`src/rtl/mem_arb_pkg.sv`:
```
// Shared types and constants for the two-master memory bus arbiter.
package mem_arb_pkg;

    typedef enum logic [0:0] {
        IDLE = 1'b0,
        BUSY = 1'b1
    } arb_state_e;

    typedef logic [0:0] master_idx_t;

    localparam master_idx_t M0 = 1'b0;
    localparam master_idx_t M1 = 1'b1;

    localparam logic [31:0] ERR_RDATA = 32'hDEADBEEF;

    function automatic master_idx_t other_master(input master_idx_t m);
        return ~m;
    endfunction

endpackage

```
`src/rtl/mem_arb_rr.sv`:
```
// Two-way round-robin pick: on a tie the master that was not served last wins.
module mem_arb_rr
    import mem_arb_pkg::*;
(
    input  logic        v0,
    input  logic        v1,
    input  master_idx_t last,
    output logic        any,
    output master_idx_t pick
);

    // Combinational pick among the requesting masters
    always_comb begin
        any  = v0 | v1;
        pick = M0;
        if (v0 && v1) begin
            pick = other_master(last);
        end else if (v1) begin
            pick = M1;
        end else begin
            pick = M0;
        end
    end

endmodule

```
`src/rtl/mem_bus_arbiter.sv`:
```
// Round-robin arbiter sharing one valid/ready memory bus between two masters.
// Optional slave-silence watchdog is enabled by defining MEM_ARB_WATCHDOG_EN.
module mem_bus_arbiter
    import mem_arb_pkg::*;
#(
    parameter int unsigned TIMEOUT_CYCLES = 255
) (
    input  logic        clk,
    input  logic        rst,
    input  logic        m0_valid,
    output logic        m0_ready,
    input  logic [31:0] m0_addr,
    input  logic [31:0] m0_wdata,
    input  logic [3:0]  m0_wstrb,
    output logic [31:0] m0_rdata,
    input  logic        m1_valid,
    output logic        m1_ready,
    input  logic [31:0] m1_addr,
    input  logic [31:0] m1_wdata,
    input  logic [3:0]  m1_wstrb,
    output logic [31:0] m1_rdata,
    output logic        s_valid,
    input  logic        s_ready,
    output logic [31:0] s_addr,
    output logic [31:0] s_wdata,
    output logic [3:0]  s_wstrb,
    input  logic [31:0] s_rdata,
    output logic        bus_err,
    output logic [31:0] err_addr
);

    localparam logic [15:0] WD_LAST = 16'(TIMEOUT_CYCLES - 32'd1);

    arb_state_e  state_r;
    arb_state_e  state_nxt_s;
    master_idx_t grant_r;
    master_idx_t last_r;
    logic        any_s;
    master_idx_t pick_s;
    logic        done_s;
    logic        timeout_s;
    logic        end_s;
    logic [31:0] rdata_s;

    mem_arb_rr u_rr (
        .v0   (m0_valid),
        .v1   (m1_valid),
        .last (last_r),
        .any  (any_s),
        .pick (pick_s)
    );

    assign s_valid = (state_r == BUSY);
    assign done_s  = s_valid & s_ready;
    assign end_s   = done_s | timeout_s;
    // A real slave answer always beats the watchdog in the same cycle.
    assign rdata_s = done_s ? s_rdata : ERR_RDATA;

    // Slave-side request mux, forced to zero outside a transaction
    always_comb begin
        s_addr  = 32'h0000_0000;
        s_wdata = 32'h0000_0000;
        s_wstrb = 4'b0000;
        if (state_r == BUSY) begin
            case (grant_r)
                M0: begin
                    s_addr  = m0_addr;
                    s_wdata = m0_wdata;
                    s_wstrb = m0_wstrb;
                end
                M1: begin
                    s_addr  = m1_addr;
                    s_wdata = m1_wdata;
                    s_wstrb = m1_wstrb;
                end
                default: begin
                    s_addr  = 32'h0000_0000;
                    s_wdata = 32'h0000_0000;
                    s_wstrb = 4'b0000;
                end
            endcase
        end else begin
            s_addr  = 32'h0000_0000;
            s_wdata = 32'h0000_0000;
            s_wstrb = 4'b0000;
        end
    end

    // Completion pulse and read data routed to the granted master only
    always_comb begin
        m0_ready = 1'b0;
        m1_ready = 1'b0;
        m0_rdata = 32'h0000_0000;
        m1_rdata = 32'h0000_0000;
        if (end_s) begin
            if (grant_r == M0) begin
                m0_ready = 1'b1;
                m0_rdata = rdata_s;
            end else begin
                m1_ready = 1'b1;
                m1_rdata = rdata_s;
            end
        end else begin
            m0_ready = 1'b0;
            m1_ready = 1'b0;
        end
    end

    // Next-state logic
    always_comb begin
        state_nxt_s = state_r;
        case (state_r)
            IDLE: begin
                if (any_s) begin
                    state_nxt_s = BUSY;
                end else begin
                    state_nxt_s = IDLE;
                end
            end
            BUSY: begin
                if (end_s) begin
                    state_nxt_s = IDLE;
                end else begin
                    state_nxt_s = BUSY;
                end
            end
            default: state_nxt_s = IDLE;
        endcase
    end

    // State, grant and fairness history registers
    always_ff @(posedge clk or negedge rst) begin
        if (!rst) begin
            state_r <= IDLE;
            grant_r <= M0;
            last_r  <= M1;
        end else begin
            state_r <= state_nxt_s;
            if ((state_r == IDLE) && any_s) begin
                grant_r <= pick_s;
            end
            if (end_s) begin
                last_r <= grant_r;
            end
        end
    end

`ifdef MEM_ARB_WATCHDOG_EN
    logic [15:0] wd_cnt_r;
    logic        bus_err_r;
    logic [31:0] err_addr_r;

    assign timeout_s = s_valid & ~s_ready & (wd_cnt_r == WD_LAST);
    assign bus_err   = bus_err_r;
    assign err_addr  = err_addr_r;

    // Watchdog counter, held at zero while idle so it starts fresh in BUSY
    always_ff @(posedge clk or negedge rst) begin
        if (!rst) begin
            wd_cnt_r <= 16'd0;
        end else if (state_r == IDLE) begin
            wd_cnt_r <= 16'd0;
        end else if (!s_ready) begin
            wd_cnt_r <= wd_cnt_r + 16'd1;
        end
    end

    // Sticky error flag; address of the first timeout only
    always_ff @(posedge clk or negedge rst) begin
        if (!rst) begin
            bus_err_r  <= 1'b0;
            err_addr_r <= 32'h0000_0000;
        end else if (timeout_s) begin
            bus_err_r <= 1'b1;
            if (!bus_err_r) begin
                err_addr_r <= s_addr;
            end
        end
    end
`else
    logic unused_cfg_s;

    assign timeout_s    = 1'b0;
    assign bus_err      = 1'b0;
    assign err_addr     = 32'h0000_0000;
    assign unused_cfg_s = ^WD_LAST;
`endif

endmodule
```
`config.mk`:
```
export PLATFORM = asap7
export DESIGN_NAME = mem_bus_arbiter
export DESIGN_NICKNAME = d
export VERILOG_FILES = /design/src/rtl/mem_arb_pkg.sv /design/src/rtl/mem_arb_rr.sv /design/src/rtl/mem_bus_arbiter.sv
export SDC_FILE = /design/constraint.sdc
export NUM_CORES = 1
export LEC_CHECK = 0
export BUFFER_PORTS_ARGS = -buffer_cell BUFx4_ASAP7_75t_R
export CORE_ASPECT_RATIO = 1.4
export CORE_UTILIZATION = 38
export CORNER = TC
export CTS_CLUSTER_DIAMETER = 20
export CTS_CLUSTER_SIZE = 24
export DETAILED_ROUTE_END_ITERATION = 10
export PLACE_DENSITY = 0.95
export SKIP_CTS_REPAIR_TIMING = 1
export SYNTH_ARGS = -nofsm -noshare
export SYNTH_HDL_FRONTEND = slang
export SYNTH_SLANG_ARGS = --single-unit
```
`constraint.sdc`:
```
# times in ps, capacitances in fF
create_clock -name clk -period 510 [get_ports clk]
set_input_delay 127.5 -clock clk [delete_from_list [all_inputs] [get_ports clk]]
set_output_delay 127.5 -clock clk [all_outputs]
set_load 2 [all_outputs]
```
# Word level (Yosys, flattened, before mapping)
# Cells that the tools add are included.
op_classes:
  n_addsub: 0
  n_mul: 0
  div_mod_pow: 0
  n_lt_le_gt_ge: 0
  eq_ne: 0
  shift: 0
  mux: 19
  bitwise_logic: 5
  reduce_logical: 2
ops:
  columns: ["cell", "n"]
  rows:
  - ["2-to-1 mux 32 bit", 6]
  - ["one-hot mux 32 bit (2 select lines)", 2]
  - ["2-to-1 mux 1 bit", 8]
  - ["one-hot mux 4 bit (2 select lines)", 1]
  - ["2-to-1 mux 4 bit", 1]
  - ["inverter 1 bit", 3]
  - ["logical AND 1 bit", 2]
  - ["one-hot mux 1 bit (2 select lines)", 1]
  - ["bitwise AND 1 bit", 1]
  - ["OR 1 bit", 1]
word_totals:
  ff_bits: 3
  latchBits: 0
  ram_bits: 0
  rom_bits: 0
  output_inout_bits: 168
  n_memories: 0

# Depth between registers and ports, before layout
# Gate-level depths: netlist (run 1).
depth:
  word_depth: 3
  depth_mapped: 6
  ltp_nobuf: 3

# Cells and area by module
# A second synthesis (run 1) with hierarchy kept.
unflattened:
  cells_unflattened: 357
  hier_area_um2: 32.236
modules_own_cells:
  columns: ["mod", "n_inst", "cells_per_inst", "area_each_um2", "seq_area_each_um2"]
  rows:
  - ["mem_bus_arbiter", 1, 354, 31.974, 1.137]
  - ["mem_arb_rr", 1, 3, 0.262, 0.000]

# Worst setup path before layout (run 1)
# OpenSTA, ideal clock, no wires.
synth_path:
  path_type: "input -> output"
  startpoint: "in s_ready"
  endpoint: "out m0_rdata[0]"
  arrival_time_ps: 214.3
  setup_slack_ps: 168.2
  path_stages: 3
  n_path_buf: 2
  cell_sequence: "BUFx3 BUFx2 AND3x1"
synth_via:
  elab_chain_cells: 2
synth_lines:
  columns: ["item", "line_no", "rtl"]
  rows:
  - ["start: declaration", "mem_bus_arbiter.sv:23", "input logic s_ready,"]
  - ["bitwise AND 1 bit", "mem_bus_arbiter.sv:54", "assign done_s = s_valid & s_ready;"]
  - ["2-to-1 mux 32 bit", "mem_bus_arbiter.sv:95", "if (end_s) begin"]
  - ["end: declaration", "mem_bus_arbiter.sv:15", "output logic [31:0] m0_rdata,"]
# Every way passes these cells.

# Final worst setup path (run 1)
layout_path:
  startpoint: "reg grant_r"
  endpoint: "out s_wdata[6]"
layout_via:
  elab_chain_cells: 3
layout_lines:
  columns: ["item", "line_no", "rtl"]
  rows:
  - ["start: declaration", "mem_bus_arbiter.sv:36", "master_idx_t grant_r;"]
  - ["start signal: assignment", "mem_bus_arbiter.sv:140", "grant_r <= pick_s;"]
  - ["inverter 1 bit", "mem_bus_arbiter.sv:65", "case (grant_r)"]
  - ["one-hot mux 32 bit (2 select lines) (*)", "mem_bus_arbiter.sv:65", null]
  - ["2-to-1 mux 32 bit (*)", "mem_bus_arbiter.sv:64", "if (state_r == BUSY) begin"]
  - ["end: declaration", "mem_bus_arbiter.sv:25", "output logic [31:0] s_wdata,"]
# Mark *: on every way between the ends. The rest lies on a longest branch, timed or not.

==> reports/qor.yml, run 1 <==
final-hold-violation-count: 0
root_buffer: "BUFx4"
ys_seq_area_share_pct: 3.35
period_share_pct: 87.2
drtIter0Drc: 127
die_w_um: 9.98
post_drt_wl_per_cell_um: 1.97
path_clk_slew_ps: 10
initial_core_util_pct: 38.6
hp-class: "reg2reg"
h-tree-depth: 1
post-dp-hpwl_um: 1230
core_area_um2: 87.9
use_m4_pct: 9.02
dieArea_um2: 132
viasPerCell: 5.92
peakVddDrop_uv: 1690
track_usage_pct: 12.6
fin_crit_ps: 445
fill_cells: 465
slew_headroom_pct: 62.8
worstMarginPinSlew_ps: 119
required_ps: 383
crit_arrival_ps: 317
area_growth_syn_to_layout_pct: 87.4
setup_viol: 0
synth_top_area_share_pct: 29.9
startpoint_type: "register"
synth.distinct_cells: 22
grt_pass1_vias: 4158
place_congestion: 0.628
critPathCaptureType: "output port"
drv_slew: 0
antennaDiodeCount: 0
cts_buffers: 3
drc: 0
grt_pass1_wl_um: 2130
io_buffers: 307
io_pins: 341
clk_path_buf_depth: 2
clock_sinks: 3
rsz0062_at_grt: "false"
synthTopCellsByArea: "AND2x2 30%, AO21x1 18%, AND3x1 17%, BUFx2 11%, AND2x4 9.5%"
synthTopCellsByCount: "116 x AND2x2, 68 x AO21x1, 64 x AND3x1"
fmax_ghz: 2.25
whs_ps: 75.0
worst-path-max-fanout: 33
synth_area_leader_cell: "AND2x2"
tritoncts: "done"
dieHeight_um: 13.2
ys_ff_latch: 3
grt_use_m2_pct: 23.6
ant_nets: 0
setup_tns_ps: 0
path_class: "reg2out"
mappedNetlistArea_um2: 33.9
synth_ff_type: "DFFASRHQNx1"
p_per_area_mw_per_mm2: 5280
grt_use_m3_pct: 22.9
dr.pass1.iters: 4
layout.nets: 812
ys_async_sr_fraction_pct: 100
p_leak_nw: 69.8
insertion_delay_ps: 44
fin_skew_ps: 0.893
maxCapViolCount: 0
grt_max_degree: 69
syn_inst: 356
rows: 41
top_usage_layer: "M2"
vias: 4265
yosysMostFrequentCell: "AND2x2"
grt.overflow.total: 0
drive_gt1_share_pct: 72.1
ff2ff_setup_slack_ps: 298
wl_um: 1420
yosys_warnings: 1
status: "finished clean"
synth_area_per_cell_um2: 0.0953
-- placed cells by master, fill, tap and decap left out, types with 2 or more instances in the layout --
| master | Yosys | layout |
|---|---|---|
| AND2x2 | 116 | 116 |
| AND2x4 | 22 | 22 |
| AND3x1 | 64 | 64 |
| AO21x1 | 68 | 68 |
| BUFx3 | 5 | 4 |
| BUFx4 | 0 | 310 |
| DFFASRHQNx1 | 3 | 3 |
| INVx1 | 2 | 2 |
| NAND2x1 | 2 | 2 |
| OA21x2 | 2 | 2 |
| TIEHIx1 | 1 | 3 |
| TIELOx1 | 1 | 33 |
-- metal layers --
metal / vias to the layer above / routed length (um)
M7: - / 0
M6: 0 / 0
M5: 0 / 134
M4: 151 / 271
M3: 440 / 581
M2: 2014 / 433
M1: 1660 / -
-- state kept, by name, indices dropped and copies added, names as in the netlist --
signal,count
grant_r,1
s_valid,1
last_r,1
-- metrics by stage --
stage	area, um2	util (%)	total power (W)	worst slack (ps)	instances
finish	63.5	72.3	0.000335	65.1	720
global route	63.5	72.3	0.000348	54.0	720
CTS	63.5	72.3	0.000337	65.4	720
detailed placement	63.2	71.9	0.000320	109	716
global placement	63.2	71.9	0.000317	112	716
floorplan	35.4	-	0.000230	168	390
-- critical path, cell delays in order (launching register included) --
cell,delay (ps)
DFFASRHQNx1,102
BUFx3,60
AND2x2,35
AO21x1,22
AND2x2,20
BUFx4,27
-- cells by family after synthesis --
group	after synthesis	share of synthesized area [%]
DFF	3	3.35
AOI/OAI and AO/OA	71	18.5
and+or+nand+nor	208	58.0
buffers and inverters	72	19.9
other	2	0.258
-- area by class of cell --
type                       instances  area, um2  share of cell area, %
tap                               82       2.39                   3.76
tie                               36       1.57                   2.48
clock buffer                       4      0.379                  0.597
sequential                         3       1.14                   1.79
inverter                           4      0.306                  0.482
multi-input combinational        279       25.9                   40.8
timing repair buffer             312       31.8                   50.1
-- path summary, 6_finish.rpt --
kind	cells after the start	endpoint	from
worst max register to register	3	grant_r	grant_r
worst max-delay path	5	s_wdata[6]	grant_r
min in group asynchronous	1	last_r	rst
max in group asynchronous	1	last_r	rst
worst min-delay path	2	last_r	last_r
worst min register to register	2	last_r	last_r
-- power by group --
group	internal (W)	leakage (nW)	switching, W
Sequential	0.00000849	0.558	0.00000403
Clock	0.0000123	0.426	0.00000386
Combinational	0.000186	68.8	0.000120
No activity file was read; power rests on OpenSTA's default activity.
==> run 2: changes to the inputs <==
Settings changed: MAX_ROUTING_LAYER set to M5.
==> run 2 against run 1 <==
  * First-iteration DRC count decreased by 21%
  * Power about the same
  * Fmax increased by 0.48%
  * Highest routed layer unchanged
  * Largest cell class unchanged
  * Largest power group unchanged
  * Final cell count unchanged
  * Clock skew about the same
==> reports/qor.yml, run 2 (synthesized netlist as in run 1, its figures left out) <==
comb_power_share_pct: 91.5
hp-class: "reg2reg"
crit_arrival_ps: 315
mostFrequentLayoutCell: "BUFx4"
ff2ff_setup_slack_ps: 300
required_ps: 383
dr.pass1.iters: 5
p_per_area_mw_per_mm2: 5280
final_cell_mix: "310 x BUFx4, 116 x AND2x2, 68 x AO21x1, 64 x AND3x1, 33 x TIELOx1"
final-hold-violation-count: 0
place_area_um2: 63.2
max_stage_delay_ps: 102
die_w_um: 9.98
setup_tns_ps: 0
tritoncts: "done"
io_pins: 341
fin_skew_ps: 0.851
post_drt_wl_per_cell_um: 2.00
path_class: "reg2out"
p_leak_nw: 69.8
setup_viol: 0
wl_um: 1440
cts_buffers: 3
fin_ws_ps: 67.2
path_clk_slew_ps: 10
fin_crit_ps: 443
drive_gt1_share_pct: 72.1
design_area_um2: 63.5
clock_sinks: 3
clk_path_buf_depth: 2
min-delay-start: "last_r"
drtIter0Drc: 100
worst-path-buf-inv: 2
crit_slowest_cell: "DFFASRHQNx1"
slew_headroom_pct: 63.7
peakVddDrop_uv: 1700
fmax_ghz: 2.26
startpoint: "grant_r"
ant_nets: 0
drt-m2-wl_um: 442
critPathCaptureType: "output port"
grt_pass1_vias: 4201
vias: 4159
worstMarginPinSlew_ps: 116
cp_common_cell: "AND2x2"
clkPwrFrac_pct: 4.8
dieArea_um2: 132
pre_cts_slack_ps: 110
root_buffer: "BUFx4"
grt_pass1_wl_um: 2120
maxCapViolCount: 0
core_area_um2: 87.9
sequentialPowerShare_pct: 3.7
dieHeight_um: 13.2
post-dp-hpwl_um: 1260
drc: 0
viasPerCell: 5.78
layout.nets: 812
p_int_w: 0.000207
rows: 41
switching_power_w: 0.000128
track_usage_pct: 16.4
drv_slew: 0
grt_max_degree: 69
period_share_pct: 86.8
cp_cell_sequence: "BUFx3, AND2x2, AO21x1, AND2x2, BUFx4"
area_growth_syn_to_layout_pct: 87.4
r2r-start: "grant_r"
m3WireLength_um: 608
worst-path-max-fanout: 33
switching_share_pct: 38.2
initial_core_util_pct: 38.6
insertion_delay_ps: 44
h-tree-depth: 1
rsz0062_at_grt: "false"
grt.overflow.total: 0
wl_m4_um: 260
io_buffers: 307
startpoint_type: "register"
status: "finished clean"
antennaDiodeCount: 0
utilization_pct: 72.3
place_congestion: 0.707
path_delay_family: "flip-flops"
==> run 2: cell type report <==
| type | instances | area (um2) |
|---|---|---|
| fillers | 465 | 24.3 |
| well taps | 82 | 2.39 |
| inverters | 4 | 0.306 |
| repair buffers | 312 | 31.8 |
| tie cells | 36 | 1.57 |
| flip-flops and latches | 3 | 1.14 |
| clock buffers | 4 | 0.379 |
| multi-input cells | 279 | 25.9 |
==> run 2: worst reg2reg max path, delay by kind of cell (launching register included) <==
family / cells / stage delay, ps
AO/OA/AOI/OAI: 1 / 35
flip-flops: 1 / 102
buffers and inverters: 2 / 57
==> run 2: per-layer routing <==
metal | vias to the layer above | track usage, % | share of wire [%]
M1 | 1660 | - | -
M2 | 1923 | 24.4 | 31
M3 | 432 | 24.1 | 42
M4 | 144 | 7.25 | 18
M5 | 0 | 6.20 | 8.7
M6 | 0 | - | 0
M7 | - | - | 0
==> run 2: path summary, 6_finish.rpt <==
check | to | cells past startpoint
worst max-delay path | s_wdata[29] | 5
worst min-delay path | last_r | 2
min in group asynchronous | last_r | 1
worst max register to register | grant_r | 3
worst min register to register | last_r | 2
max in group asynchronous | last_r | 1
==> run 2: metrics by stage <==
stage | cells | total power (W) | hold WS [ps]
2_1_floorplan | 390 | 0.000230 | 70.1
3_3_place_gp | 716 | 0.000317 | 73.2
3_5_place_dp | 716 | 0.000320 | 73.7
4_1_cts | 720 | 0.000337 | 73.9
5_1_grt | 720 | 0.000348 | 75.7
6_report | 720 | 0.000335 | 73.3
==> run 2: power by group through the flow <==
| stage | registers (W) | logic, W | clock network [W] |
|---|---|---|---|
| after floorplan | 0.0000102 | 0.000220 | 0 |
| after global placement | 0.0000126 | 0.000304 | 0 |
| after detailed placement | 0.0000127 | 0.000308 | 0 |
| after CTS | 0.0000126 | 0.000308 | 0.0000161 |
| after global routing | 0.0000128 | 0.000318 | 0.0000166 |
| final | 0.0000125 | 0.000307 | 0.0000159 |
==> run 3: changes to the inputs <==
==> constraint.sdc (replaced) <==
# times in ps, capacitances in fF
create_clock -name clk -period 510 [get_ports clk]
set_input_delay 127.5 -clock clk [delete_from_list [all_inputs] [get_ports clk]]
set_output_delay 127.5 -clock clk [all_outputs]
set_load 0.5 [all_outputs]
==> run 3 against run 2 <==
  * Critical path depth is 1 lower
  * Power down 8.6%
  * Count of clock-buffer cells in the layout unchanged
  * Clock skew hardly changed
==> reports/qor.yml, run 3 (synthesized netlist as in run 1, its figures left out) <==
track_usage_pct: 16.5
path_clk_slew_ps: 10
ff2ff_setup_slack_ps: 299
final-hold-violation-count: 0
regArea_um2: 1.14
critPathCaptureType: "output port"
setup_viol: 0
post-dp-hpwl_um: 1250
dieArea_um2: 132
dieHeight_um: 13.2
dp.cells: 716
maxCapViolCount: 0
fin_cells: 720
startpoint_type: "register"
post_drt_wl_per_cell_um: 1.98
crit_slowest_cell: "DFFASRHQNx1"
grt.overflow.total: 0
drtIter0Drc: 86
p_per_area_mw_per_mm2: 4820
worst-path-buf-inv: 2
rows: 41
fill_cells: 455
peakVddDrop_uv: 1540
viasPerCell: 5.78
slew_headroom_pct: 62.2
max_stage_delay_ps: 102
insertion_delay_ps: 44
place_congestion: 0.701
path_class: "reg2out"
grt_max_degree: 69
required_ps: 383
clk_path_buf_depth: 2
initial_core_util_pct: 38.6
core_area_um2: 87.9
area_growth_syn_to_layout_pct: 87.4
h-tree-depth: 1
cts_buffers: 3
period_share_pct: 86.7
final_cell_mix: "310 x BUFx4, 116 x AND2x2, 68 x AO21x1, 64 x AND3x1, 33 x TIELOx1"
status: "finished clean"
die_w_um: 9.98
p_leak_nw: 69.8
dr.pass1.iters: 3
worst-path-max-fanout: 33
vias: 4164
drive_gt1_share_pct: 72.1
root_buffer: "BUFx4"
multi_input_area_um2: 25.9
crit_arrival_ps: 315
antennaDiodeCount: 0
wl_um: 1420
grt_pass1_vias: 4328
drv_slew: 0
cp_cell_sequence: "BUFx3, NOR2x2, AND3x1, BUFx4"
setup_tns_ps: 0
io_buffers: 307
rsz0062_at_grt: "false"
io_pins: 341
power_w: 0.000306
fin_crit_ps: 442
mostFrequentLayoutCell: "BUFx4"
layout.nets: 812
path_delay_family: "flip-flops"
worstMarginPinSlew_ps: 121
fin_skew_ps: 0.828
clock_sinks: 3
drc: 0
hp-class: "reg2reg"
ant_nets: 0
fmax_ghz: 2.26
grt_pass1_wl_um: 2150
tritoncts: "done"
## run 3: cell counts in the layout (fill, tap and decap cells not counted)
Identical to the previous run, type by type.
## run 3: power breakdown
group          switching [W]  total [W]  leakage, nW  internal [W]
sequential        0.00000406  0.0000125        0.558    0.00000849
combinational      0.0000923   0.000278         68.8      0.000185
clock             0.00000368  0.0000160        0.426     0.0000123
total               0.000100   0.000306         69.8      0.000206
## run 3: worst register-to-register path, stage delays in order, from the launching register on
cell         delay (ps)
DFFASRHQNx1         102
BUFx3                48
AO32x1               35
INVx1                 9
## run 3: layout make-up
class	count	share of cell area, %
tie cells	36	2.48
clock buffers	4	0.597
well taps	82	3.76
inverters	4	0.482
flip-flops and latches	3	1.79
multi-input cells	279	40.8
repair buffers	312	50.1
## run 3: per-layer routing
metal / up-vias / wire [um] / track usage (%) / part of all wire (%)
M7: - / 0 / - / 0
M6: 0 / 0 / - / 0
M5: 0 / 124 / 6.08 / 8.7
M4: 144 / 242 / 7.47 / 17
M3: 431 / 602 / 24.1 / 42
M2: 1929 / 453 / 24.7 / 32
M1: 1660 / - / - / -
## run 3: metrics by stage
| stage | setup slack, ps | area, um2 | util [%] | hold WS (ps) |
|---|---|---|---|---|
| after floorplan | 176 | 35.4 | - | 70.1 |
| after global placement | 114 | 63.2 | 71.9 | 73.5 |
| after detailed placement | 113 | 63.2 | 71.9 | 73.9 |
| after CTS | 67.7 | 63.5 | 72.3 | 74.1 |
| after global routing | 56.8 | 63.5 | 72.3 | 77.2 |
| final | 67.9 | 63.5 | 72.3 | 74.7 |
## run 3: final timing paths
kind,startpoint,endpoint,cells after the start
setup / recovery,grant_r,m1_rdata[12],4
hold / removal,last_r,last_r,2
setup reg to reg,grant_r,grant_r,3
hold reg to reg,last_r,last_r,2
max in group asynchronous,rst,last_r,1
min in group asynchronous,rst,last_r,1
